===== src/rtl/sclk_burst_generator.sv =====
// Programmable even-ratio serial clock generator with lead/trail edge strobes and counted or continuous bursts.
// Latency: busy one edge after start; first leading edge H edges after start; done with the final trailing edge.
// No backpressure: start is accepted only in IDLE; abort (or reset) stops the burst on the next edge.
module sclk_burst_generator #(
  parameter int DIV_WIDTH   = 8,
  parameter int BURST_WIDTH = 8
) (
  input  logic                   CLK100MHZ,
  input  logic                   reset,
  input  logic                   start,
  input  logic                   abort,
  input  logic [DIV_WIDTH-1:0]   divide,
  input  logic [BURST_WIDTH-1:0] burst_len,
  input  logic                   cpol,
  output logic                   sclk,
  output logic                   lead_strobe,
  output logic                   trail_strobe,
  output logic                   busy,
  output logic                   done
);

  typedef enum logic {IDLE, RUN} state_t;

  localparam logic [DIV_WIDTH-2:0] H_ONE = 1;
  localparam logic [BURST_WIDTH:0] E_ONE = 1;

  state_t                 state, state_nxt;
  logic [DIV_WIDTH-2:0]   h_reg, h_nxt;
  logic [BURST_WIDTH-1:0] len_reg, len_nxt;
  logic                   pol_reg, pol_nxt;
  logic [DIV_WIDTH-2:0]   cnt, cnt_nxt;
  logic [BURST_WIDTH:0]   edges, edges_nxt;
  logic                   sclk_nxt, lead_nxt, trail_nxt, busy_nxt, done_nxt;

  logic [DIV_WIDTH-2:0]   half;
  logic [DIV_WIDTH-2:0]   h_new;
  logic [BURST_WIDTH:0]   edges_inc;
  logic                   last_trail;

  // Half period from the requested ratio; ratios below 4 collapse to the fastest legal H = 1.
  assign half       = divide[DIV_WIDTH-1:1];
  assign h_new      = (half == '0) ? H_ONE : half;
  assign edges_inc  = edges + E_ONE;
  assign last_trail = (len_reg != '0) && (edges_inc == {1'b0, len_reg});

  // Register all state and outputs; synchronous reset returns everything to idle with polarity 0.
  always_ff @(posedge CLK100MHZ) begin
    if (reset) begin
      state        <= IDLE;
      h_reg        <= H_ONE;
      len_reg      <= '0;
      pol_reg      <= 1'b0;
      cnt          <= '0;
      edges        <= '0;
      sclk         <= 1'b0;
      lead_strobe  <= 1'b0;
      trail_strobe <= 1'b0;
      busy         <= 1'b0;
      done         <= 1'b0;
    end else begin
      state        <= state_nxt;
      h_reg        <= h_nxt;
      len_reg      <= len_nxt;
      pol_reg      <= pol_nxt;
      cnt          <= cnt_nxt;
      edges        <= edges_nxt;
      sclk         <= sclk_nxt;
      lead_strobe  <= lead_nxt;
      trail_strobe <= trail_nxt;
      busy         <= busy_nxt;
      done         <= done_nxt;
    end
  end

  // Next-state logic: latch on start, count half periods in RUN, stop on final trail edge or abort.
  always_comb begin
    state_nxt = state;
    h_nxt     = h_reg;
    len_nxt   = len_reg;
    pol_nxt   = pol_reg;
    cnt_nxt   = cnt;
    edges_nxt = edges;
    sclk_nxt  = sclk;
    lead_nxt  = 1'b0;
    trail_nxt = 1'b0;
    done_nxt  = 1'b0;

    case (state)
      IDLE: begin
        if (start) begin
          state_nxt = RUN;
          h_nxt     = h_new;
          len_nxt   = burst_len;
          pol_nxt   = cpol;
          sclk_nxt  = cpol;
          cnt_nxt   = h_new - H_ONE;
          edges_nxt = '0;
        end
      end
      RUN: begin
        if (cnt != '0) begin
          cnt_nxt = cnt - H_ONE;
        end else begin
          cnt_nxt = h_reg - H_ONE;
          if (sclk == pol_reg) begin
            sclk_nxt = ~pol_reg;
            lead_nxt = 1'b1;
          end else begin
            sclk_nxt  = pol_reg;
            trail_nxt = 1'b1;
            // Saturate so a long continuous run never wraps back to zero.
            edges_nxt = (&edges) ? edges : edges_inc;
            if (last_trail) begin
              state_nxt = IDLE;
              done_nxt  = 1'b1;
            end
          end
        end
      end
      default: state_nxt = IDLE;
    endcase

    // Abort overrides everything, including a start seen in IDLE; the latched polarity is kept.
    if (abort) begin
      state_nxt = IDLE;
      h_nxt     = h_reg;
      len_nxt   = len_reg;
      pol_nxt   = pol_reg;
      cnt_nxt   = cnt;
      edges_nxt = edges;
      sclk_nxt  = pol_reg;
      lead_nxt  = 1'b0;
      trail_nxt = 1'b0;
      done_nxt  = 1'b0;
    end

    busy_nxt = (state_nxt == RUN);
  end

endmodule


===== config.mk =====
export PLATFORM = asap7
export DESIGN_NAME = sclk_burst_generator
export DESIGN_NICKNAME = d
export VERILOG_FILES = /design/src/rtl/sclk_burst_generator.sv
export SDC_FILE = /design/constraint.sdc
export NUM_CORES = 1
export LEC_CHECK = 0
export BUFFER_PORTS_ARGS = -buffer_cell BUFx2_ASAP7_75t_R
export CORE_MARGIN = 1
export CORE_UTILIZATION = 30
export CORNER = BC
export CTS_BUF_LIST = BUFx2_ASAP7_75t_R
export DETAILED_ROUTE_END_ITERATION = 10
export GPL_TIMING_DRIVEN = 0
export PLACE_DENSITY = 0.57
export SYNTH_ARGS = -nofsm -noshare
export SYNTH_HDL_FRONTEND = slang
export SYNTH_SLANG_ARGS = --single-unit

===== constraint.sdc =====
# times in ps, capacitances in fF
create_clock -name CLK100MHZ -period 255 [get_ports CLK100MHZ]
set_clock_uncertainty 10 [all_clocks]
set_input_delay 38.25 -clock CLK100MHZ [delete_from_list [all_inputs] [get_ports CLK100MHZ]]
set_output_delay 38.25 -clock CLK100MHZ [all_outputs]
set_load 3 [all_outputs]

=== Word-level counts from Yosys, hierarchy flattened ===
Cells that the tools add are included.

* Latch bits: 0
* Bits in writable memories: 0
* Bits in read-only memories: 0
* Word-level logic and storage cells: 59
* Input bits: 21
* Register bits: 37
* Memories kept: 0
* Output and inout bits: 5

* Bitwise operators: 3
* Equal/unequal tests: 8
* Add/subtract/negate cells: 4
* Muxes and demuxes: 22
* Shift-type cells: 0
* $lt $le $gt $ge: 0
* Divide/modulo/power cells: 0
* Reductions and logical operators: 12
* Multipliers: 0

{| class="wikitable"
|+ Operator list
! operator !! number
|-
| $mux W9 || 4
|-
| $mux W7 || 3
|-
| $sub A7 B1 Y7 const B || 3
|-
| $pmux W9 S2 || 1
|-
| $pmux W7 S2 || 1
|-
| $mux W1 || 11
|-
| $add A9 B1 Y9 const B || 1
|-
| $eq A9 B8 Y1 || 1
|-
| $reduce_and A9 Y1 || 1
|-
| $ne A2 B2 Y1 const B || 4
|-
| $reduce_bool A8 Y1 || 1
|-
| $logic_not A7 Y1 || 1
|-
| $reduce_bool A7 Y1 || 1
|-
| $ne A3 B3 Y1 const B || 2
|-
| $reduce_and A5 Y1 || 1
|-
| $reduce_or A5 Y1 || 1
|-
| $pmux W1 S2 || 2
|-
| $reduce_and A2 Y1 || 2
|-
| $reduce_or A4 Y1 || 1
|-
| $not A1 Y1 || 3
|-
| $reduce_and A3 Y1 || 1
|-
| $reduce_or A2 Y1 || 1
|-
| $eq A1 B1 Y1 || 1
|-
| $logic_and A1 B1 Y1 || 1
|}

=== Depth between registers and ports, before layout ===
Gate-level depths: netlist of the first run.

* Depth in word-level cells: 7
* Depth in mapped cells: 8
* Gate-level depth less buffers: 6

=== Worst setup path before layout of the first run ===
Ideal clock, no wire load.

* Path kind: reg2reg
* From: reg edges[1]
* To: reg edges[5]
* Period minus slack after synthesis: 230.2 ps
* Data required time: 235.8 ps
* Path buffers: 1
* Data arrival time: 211.0 ps
* Library setup time: 9.2 ps
* Slack: 24.8 ps
* Stages on the path, launching flop included: 8
* Cells stage by stage: DFFHQNx1 -> OR5x1 -> BUFx6f -> OA31x2 -> OA221x2 -> AND5x1 -> AO21x1 -> AO32x1

* Word-level cells in the longest chain between the ends: 5
* Elaborated cells between the ends (all ways): 8
* Classes of those cells: 1 x add/sub; 1 x eq/ne; 4 x mux; 2 x reduce/logical

{| class="wikitable"
|+ RTL lines
! element !! RTL line !! source
|-
| start, declared || 32 || <nowiki>logic [BURST_WIDTH:0] edges, edges_nxt;</nowiki>
|-
| start signal, assigned || 66 || <nowiki>edges <= edges_nxt;</nowiki>
|-
| $add A9 B1 Y9 || 43 || <nowiki>assign edges_inc = edges + E_ONE;</nowiki>
|-
| $mux W9 || 112 || <nowiki>edges_nxt = (&edges) ? edges : edges_inc;</nowiki>
|-
| $mux W9 || 105 || <nowiki>if (sclk == pol_reg) begin</nowiki>
|-
| $mux W9 || 101 || <nowiki>if (cnt != '0) begin</nowiki>
|-
| $pmux W9 S2 || 88 || <nowiki>case (state)</nowiki>
|}

Parallel ways exist; a longest one is shown, timed or not. The select of a mux whose other input is x is not followed.
A chain may end at the register's enable or synchronous reset.

=== Worst setup path in the final report of the first run ===
* From: reg cnt[1]
* To: reg cnt[6]

* Word-level cells in the longest chain between the ends: 3
* Elaborated cells between the ends (all ways): 4
* Classes of those cells: 1 x add/sub; 2 x mux; 1 x reduce/logical

{| class="wikitable"
|+ RTL lines
! element !! RTL line !! source
|-
| start, declared || 31 || <nowiki>logic [DIV_WIDTH-2:0] cnt, cnt_nxt;</nowiki>
|-
| start signal, assigned || 65 || <nowiki>cnt <= cnt_nxt;</nowiki>
|-
| $sub A7 B1 Y7 / $reduce_bool A7 Y1 (equally long branches) || 102, 101 ||
|-
| $mux W7 * || 101 ||
|-
| $pmux W7 S2 * || 88 ||
|}

Every way passes the cells marked *; elsewhere a longest branch is shown, timed or not.

==> metrics.txt, run 1 <==
TritonCTS clock tree built; Cell Chain, Critical Path AND4x1, AND5x1, BUFx3, AOI221x1, AND4x2, AND4x1, AO221x1; Distinct cells, synth 32; leakage 21.7 nW; Worst IR Drop VDD about 2.9 mV; Yosys warnings 1; Post-CTS Hold Buffers 0; clock sinks 37; crit share post-route 96.1%; most frequent cells in the layout 41 x BUFx2, 37 x DFFHQNx1, 30 x INVx1; max-slew violation count 0; Critical Path Source Type flop; relative slew slack 80.5%; cell row count 38; Mapped Nets 278; sequential-to-total area share from yosys stat 33.5%; placed insts ~360; maximum number of pins on one net before global-route repair 12; vias 2382; HP Class in2reg; Min-Delay Path Depth 2; number of synthesized register bits 37; synthesized area about 32 um2; H-Tree Depth 2; crit-path most repeated cell AND4x1; dominant synthesized flop cell DFFHQNx1; CP arrival roughly 270 ps; status complete, no violations; FMAX 4080 MHz; RSZ-0062 raised after global routing false; global route overflow 0; drt total wl 664 um; sw frac 30.0%; setup TNS 0 ps; Core Util, Final between 30% and 40%; sw power between 100 and 150 uW; Gate Count Post-Synth 257; commonest non-fill, non-tap cell in the layout BUFx2; crit-path max cell delay 51 ps; initial drt markers between 70 and 80; Non-Filler Instances 364; DIE HEIGHT around 12 um; fin nets between 300 and 400; Reg power frac 53.4%; slowest CP cell DFFHQNx1; clock latency on the worst-skew pair 39 ps; P_int 315 uW; Logic pwr share 22.2%; drt drc 0; CP Max Fanout 10; port bufs 23; kind of end point of the critical path flop; DRT antenna net count 0; vias in the first global route approximately 2200; Ant. Diodes 0; width of the die 12.4 um; first-pass GRT wire length 1070 um; CTS Root Cell BUFx2; FF-to-FF path depth 7; ratio of cells with drive above 1 in the final layout 33.3%; area of the core 106 um2; die area 153 um2; Synth-to-Final Area Change 13.8%; routed len/inst 1.82 um; Worst Path Required about 280 ps; Worst-Margin Slew 62.6 ps; via/cell ratio 6.54; routability cong. ~0.53; number of max-cap violations 0; Initial DRT Pass Iterations 4; Clock transition at path regs 27 ps; setup violators final 0; CTS Buf Count 5; fraction of registers with async set/reset 0%; io pins 26; Synth area leaders DFFHQNx1 34%, AO21x1 7.1%, OA211x2 6.9%; GRT Overall Usage under 10%; pwr dens 12300 mW/mm2; Longest Clk Path Bufs 2; fill count 527; cell taking the most area after synthesis DFFHQNx1; syn_area_per_cell 0.125 um2; post-cts sizing count 0; Clk pwr share 24.4%; minimum clock period around 240 ps; share of the synthesized area in the top cell type 33.5%; DP HPWL a little over 500 um; Fin. Hold Viols 0; max FFs per register 9; Setup Buffers After CTS 0; Initial Util 30.4%; WS Path Type reg2reg
[layer usage]
metal | routed length, um | track usage (%) | up-vias
M2 | 296 | 13.6 | 1274
M1 | - | - | 985
M6 | 0 | 0 | 0
M4 | 54 | 1.83 | 17
M3 | 292 | 9.77 | 106
M7 | 0 | 0 | -
M5 | 20 | 1.83 | 0
[power groups by stage]
stage,combinational [mW],sequential [mW],clock [mW]
after CTS,0.100,0.241,0.111
after global routing,0.105,0.241,0.118
final,0.0999,0.241,0.110
after detailed placement,0.0998,0.249,0
after floorplan,0.0824,0.248,0
after global placement,0.0997,0.249,0
[cell families (layout without fill, tap and decap cells)]
group,Yosys count,after routing,synth area share [%]
AO/OA/AOI/OAI,74,74,26.9
XOR/XNOR,9,9,4.49
buffers and inverters,47,78,8.43
flip-flops,37,37,33.5
AND/OR/NAND/NOR,90,90,26.6
[worst max-delay path: cells and delay by family (launching register included)]
family          cells  cell delay, ps
flops               1              51
compound gates      2              47
buf+inv             1              25
simple gates        4             107
[path summary, 6_finish.rpt]
check                       from  slack, ps                 endpoint
min                 burst_len[2]          6  len_reg[2]$_SDFFE_PP0P_
max reg2reg  cnt[1]$_SDFFE_PP0P_         10      cnt[6]$_SDFFE_PP0P_
min reg2reg  cnt[4]$_SDFFE_PP0P_         45      cnt[4]$_SDFFE_PP0P_
max          cnt[1]$_SDFFE_PP0P_         10      cnt[6]$_SDFFE_PP0P_
[layout make-up]
class	count	area (um2)	share of cell area, %
Tap cell	76	2.22	6.05
Sequential cell	37	10.8	29.5
Clock buffer	6	0.437	1.19
Buffer	16	1.34	3.66
Clock inverter	2	0.117	0.319
Inverter	31	1.37	3.74
Multi-Input combinational cell	173	18.7	51.0
Timing Repair Buffer	23	1.68	4.58
[cells in the mapped netlist (4+ instances only)]
cell      number
AND2x2         9
AND3x1        15
AND4x1         7
AND5x1         8
AO21x1        26
AO32x1         7
AOI221x1       4
BUFx2         12
DFFHQNx1      37
INVx1         30
NAND2x1       15
NOR2x1        17
OA211x2       19
OAI21x1        5
OR2x2          4
OR3x1          6
XNOR2x2        7
[stage by stage]
step	setup slack (ps)	instance area, um2	total power [mW]	hold slack, ps
CTS	12.4	36.6	0.452	5.42
floorplan	24.8	32.2	0.330	39.3
finish	10.0	36.6	0.450	6.33
global route	2.79	36.6	0.465	3.86
detailed placement	10.1	36.1	0.349	43.9
global placement	10.6	36.1	0.349	43.2
(Power assumes the default switching activity.)
==> run 2: changes to the inputs <==
- ABC_AREA: default -> 1
- PLACE_DENSITY: 0.57 -> default
- PLACE_DENSITY_LB_ADDON: default -> 0.3
==> metrics.txt, run 2 <==
R2R Path Start edges[0]$_SDFFE_PP0P_; fraction of registers with async set/reset 0% (unchanged); Distinct cells, synth 32 (unchanged); Clock transition at path regs 27 ps (about the same); setup violators final 0 (unchanged); setup TNS 0 ps (unchanged); top-count cell post-synth NAND2x1; commonest non-fill, non-tap cell in the layout NAND2x1; area of the multi-input gates 20.5 um2 (+9.8%); Initial Util 30.4% (+0.035 points); first-pass GRT wire length 1000 um (-6.6%); register cell area after layout 10.8 um2 (unchanged); routed len/inst 1.64 um (-10%); clock latency on the worst-skew pair 39 ps (about the same); minimum clock period 228 ps (-16.6 ps); FMAX 4380 MHz (+7.3%); maximum number of pins on one net before global-route repair 12 (unchanged); Fin. Hold Viols 0 (unchanged); drt drc 0 (unchanged); dominant synthesized flop cell DFFHQNx1; status complete, no violations; CTS Buf Count 5 (unchanged); Longest Clk Path Bufs 2 (unchanged); HP Class in2reg; Synth-to-Final Area Change 13.9% (about the same); fill count 557 (+5.7%); CP arrival 247 ps (-26 ps); RSZ-0062 raised after global routing false; Mapped Nets 284 (+2.2%); pwr dens 12100 mW/mm2 (-1.4%); Hold WS 2.18 ps (-4.16 ps); Worst Path Required 273 ps (-10 ps); post-cts sizing count 0 (unchanged); area post-placement 37.9 um2 (+5.0%); most frequent cells in the layout 43 x NAND2x1, 38 x BUFx2, 37 x DFFHQNx1; M4 routed WL 38 um (-30%); worst r2r dst edges[6]$_SDFFE_PP0P_; cell row count 39 (+2.6%); Ant. Diodes 0 (unchanged); FF-to-FF path depth 11 (+4); Worst IR Drop VDD 3.24 mV (+11%); vias 2152 (-9.7%); sequential-to-total area share from yosys stat 31.8% (-1.7 points); area of the core 111 um2 (+5.3%); Setup Buffers After CTS 0 (unchanged); number of synthesized register bits 37 (unchanged); max-slew violation count 0 (unchanged); ratio of cells with drive above 1 in the final layout 41.4% (+8.1 points); CTS Root Cell BUFx2; port bufs 23 (unchanged); fin area 38.6 um2 (+5.5%); Post-synth top cells 43 x NAND2x1, 37 x DFFHQNx1, 27 x INVx1; leakage 23.7 nW (+9.1%); crit share post-route 89.5% (-6.5 points); worst min-delay path startpoint cpol; clock sinks 37 (unchanged); syn_area_per_cell 0.129 um2 (+3.0%); GRT Overall Usage 4.88% (-0.62 points); kind of end point of the critical path flop; Cell Chain, Critical Path BUFx6f, NOR2x2, AND3x4, NAND3x2, NOR3x2, NAND2x1, AOI21x1, NOR2x2, BUFx12f, OR2x2, AOI21x1; WHS Endpoint pol_reg$_SDFFE_PP0P_; Initial DRT Pass Iterations 3 (-1); die area 160 um2 (+4.6%); H-Tree Depth 2 (unchanged); Reg2Reg Setup Slack 27 ps (+17 ps); vias in the first global route 2064 (-5.2%); relative slew slack 81.1% (+0.67 points); drt total wl 614 um (-7.5%); Post-CTS Hold Buffers 0 (unchanged); cell taking the most area after synthesis DFFHQNx1; io pins 26 (unchanged); Worst-Margin Slew 60.4 ps (-2.13 ps); Critical Path Source Type flop; CP Max Fanout 10 (unchanged); TritonCTS clock tree built; Synth area leaders DFFHQNx1 32%, NAND2x1 11%, XOR2x2 6.6%; synthesized area 33.9 um2 (+5.4%); Gate Count Post-Synth 263 (+2.3%); fin nets 317 (+2.9%); Min-Delay Path Depth 2 (unchanged); number of max-cap violations 0 (unchanged); wl on M2 293 um (-1.0%); Yosys warnings 1 (unchanged); DIE HEIGHT 12.6 um (+2.3%); width of the die 12.6 um (+2.3%); routability cong. 0.500 (-6.2%); share of the synthesized area in the top cell type 31.8% (-1.7 points); global route overflow 0 (unchanged); crit-path max cell delay 41 ps (-10 ps); via/cell ratio 5.74 (-12%); WL M3 270 um (-7.5%); DP HPWL 471 um (-6.7%); slowest CP cell DFFHQNx1; DRT antenna net count 0 (unchanged); max FFs per register 9 (unchanged); initial drt markers 32 (-57%); WS Path Type reg2reg
[run 2: worst max path at each step]
stage	startpoint	endpoint	slack, ps	cells past startpoint
after floorplan	edges[0]$_SDFFE_PP0P_	edges[0]$_SDFFE_PP0P_	39	11
after detailed placement	edges[0]$_SDFFE_PP0P_	edges[0]$_SDFFE_PP0P_	23	11
final	edges[0]$_SDFFE_PP0P_	edges[6]$_SDFFE_PP0P_	27	11
after CTS	edges[0]$_SDFFE_PP0P_	edges[0]$_SDFFE_PP0P_	27	11
after global placement	edges[0]$_SDFFE_PP0P_	edges[0]$_SDFFE_PP0P_	25	11
after global routing	edges[0]$_SDFFE_PP0P_	edges[0]$_SDFFE_PP0P_	16	11
[run 2: metrics by stage]
stage | setup WS, ps | power, mW | utilization (%) | cells
3_3_place_gp | 24.9 | 0.369 | 34.0 | 364
3_5_place_dp | 23.4 | 0.369 | 34.0 | 364
2_1_floorplan | 39.2 | 0.349 | - | 263
5_1_grt | 15.8 | 0.485 | 34.7 | 375
6_report | 26.7 | 0.468 | 34.7 | 375
4_1_cts | 26.6 | 0.472 | 34.5 | 372
[run 2: per-layer routing]
| metal | global-route usage (%) | vias up | part of all wire (%) |
|---|---|---|---|
| M1 | - | 913 | - |
| M2 | 12.2 | 1155 | 48 |
| M3 | 8.89 | 70 | 44 |
| M4 | 1.58 | 14 | 6.2 |
| M5 | 1.27 | 0 | 2.0 |
| M6 | 0 | 0 | 0 |
| M7 | 0 | - | 0 |
[run 2: where the power goes]
group | switching [mW] | internal [mW]
registers | 0.0107 | 0.232
logic | 0.0603 | 0.0577
clock network | 0.0771 | 0.0305
total | 0.148 | 0.320
[run 2: final cells by class]
cell class	count	area share, %
plain buffers	12	3.36
clock buffers	5	0.944
flip-flops and latches	37	27.9
repair buffers	26	4.91
clock inverters	3	0.453
multi-input cells	185	53.0
well taps	78	5.89
inverters	29	3.47
[run 2: critical path: cells and delay by family (launching register included)]
| kind | cells | cell delay [ps] |
|---|---|---|
| AO/OA/AOI/OAI | 2 | 22 |
| buffers and inverters | 2 | 36 |
| flip-flops | 1 | 41 |
| AND/OR/NAND/NOR | 7 | 103 |
[run 2: cell families (layout without fill, tap and decap cells)]
kind of cell	after synthesis	in the layout	synth area share, %
compound gates	73	73	23.0
xor+xnor	16	16	7.61
buf+inv	41	75	7.78
flops	37	37	31.8
simple gates	96	96	29.8
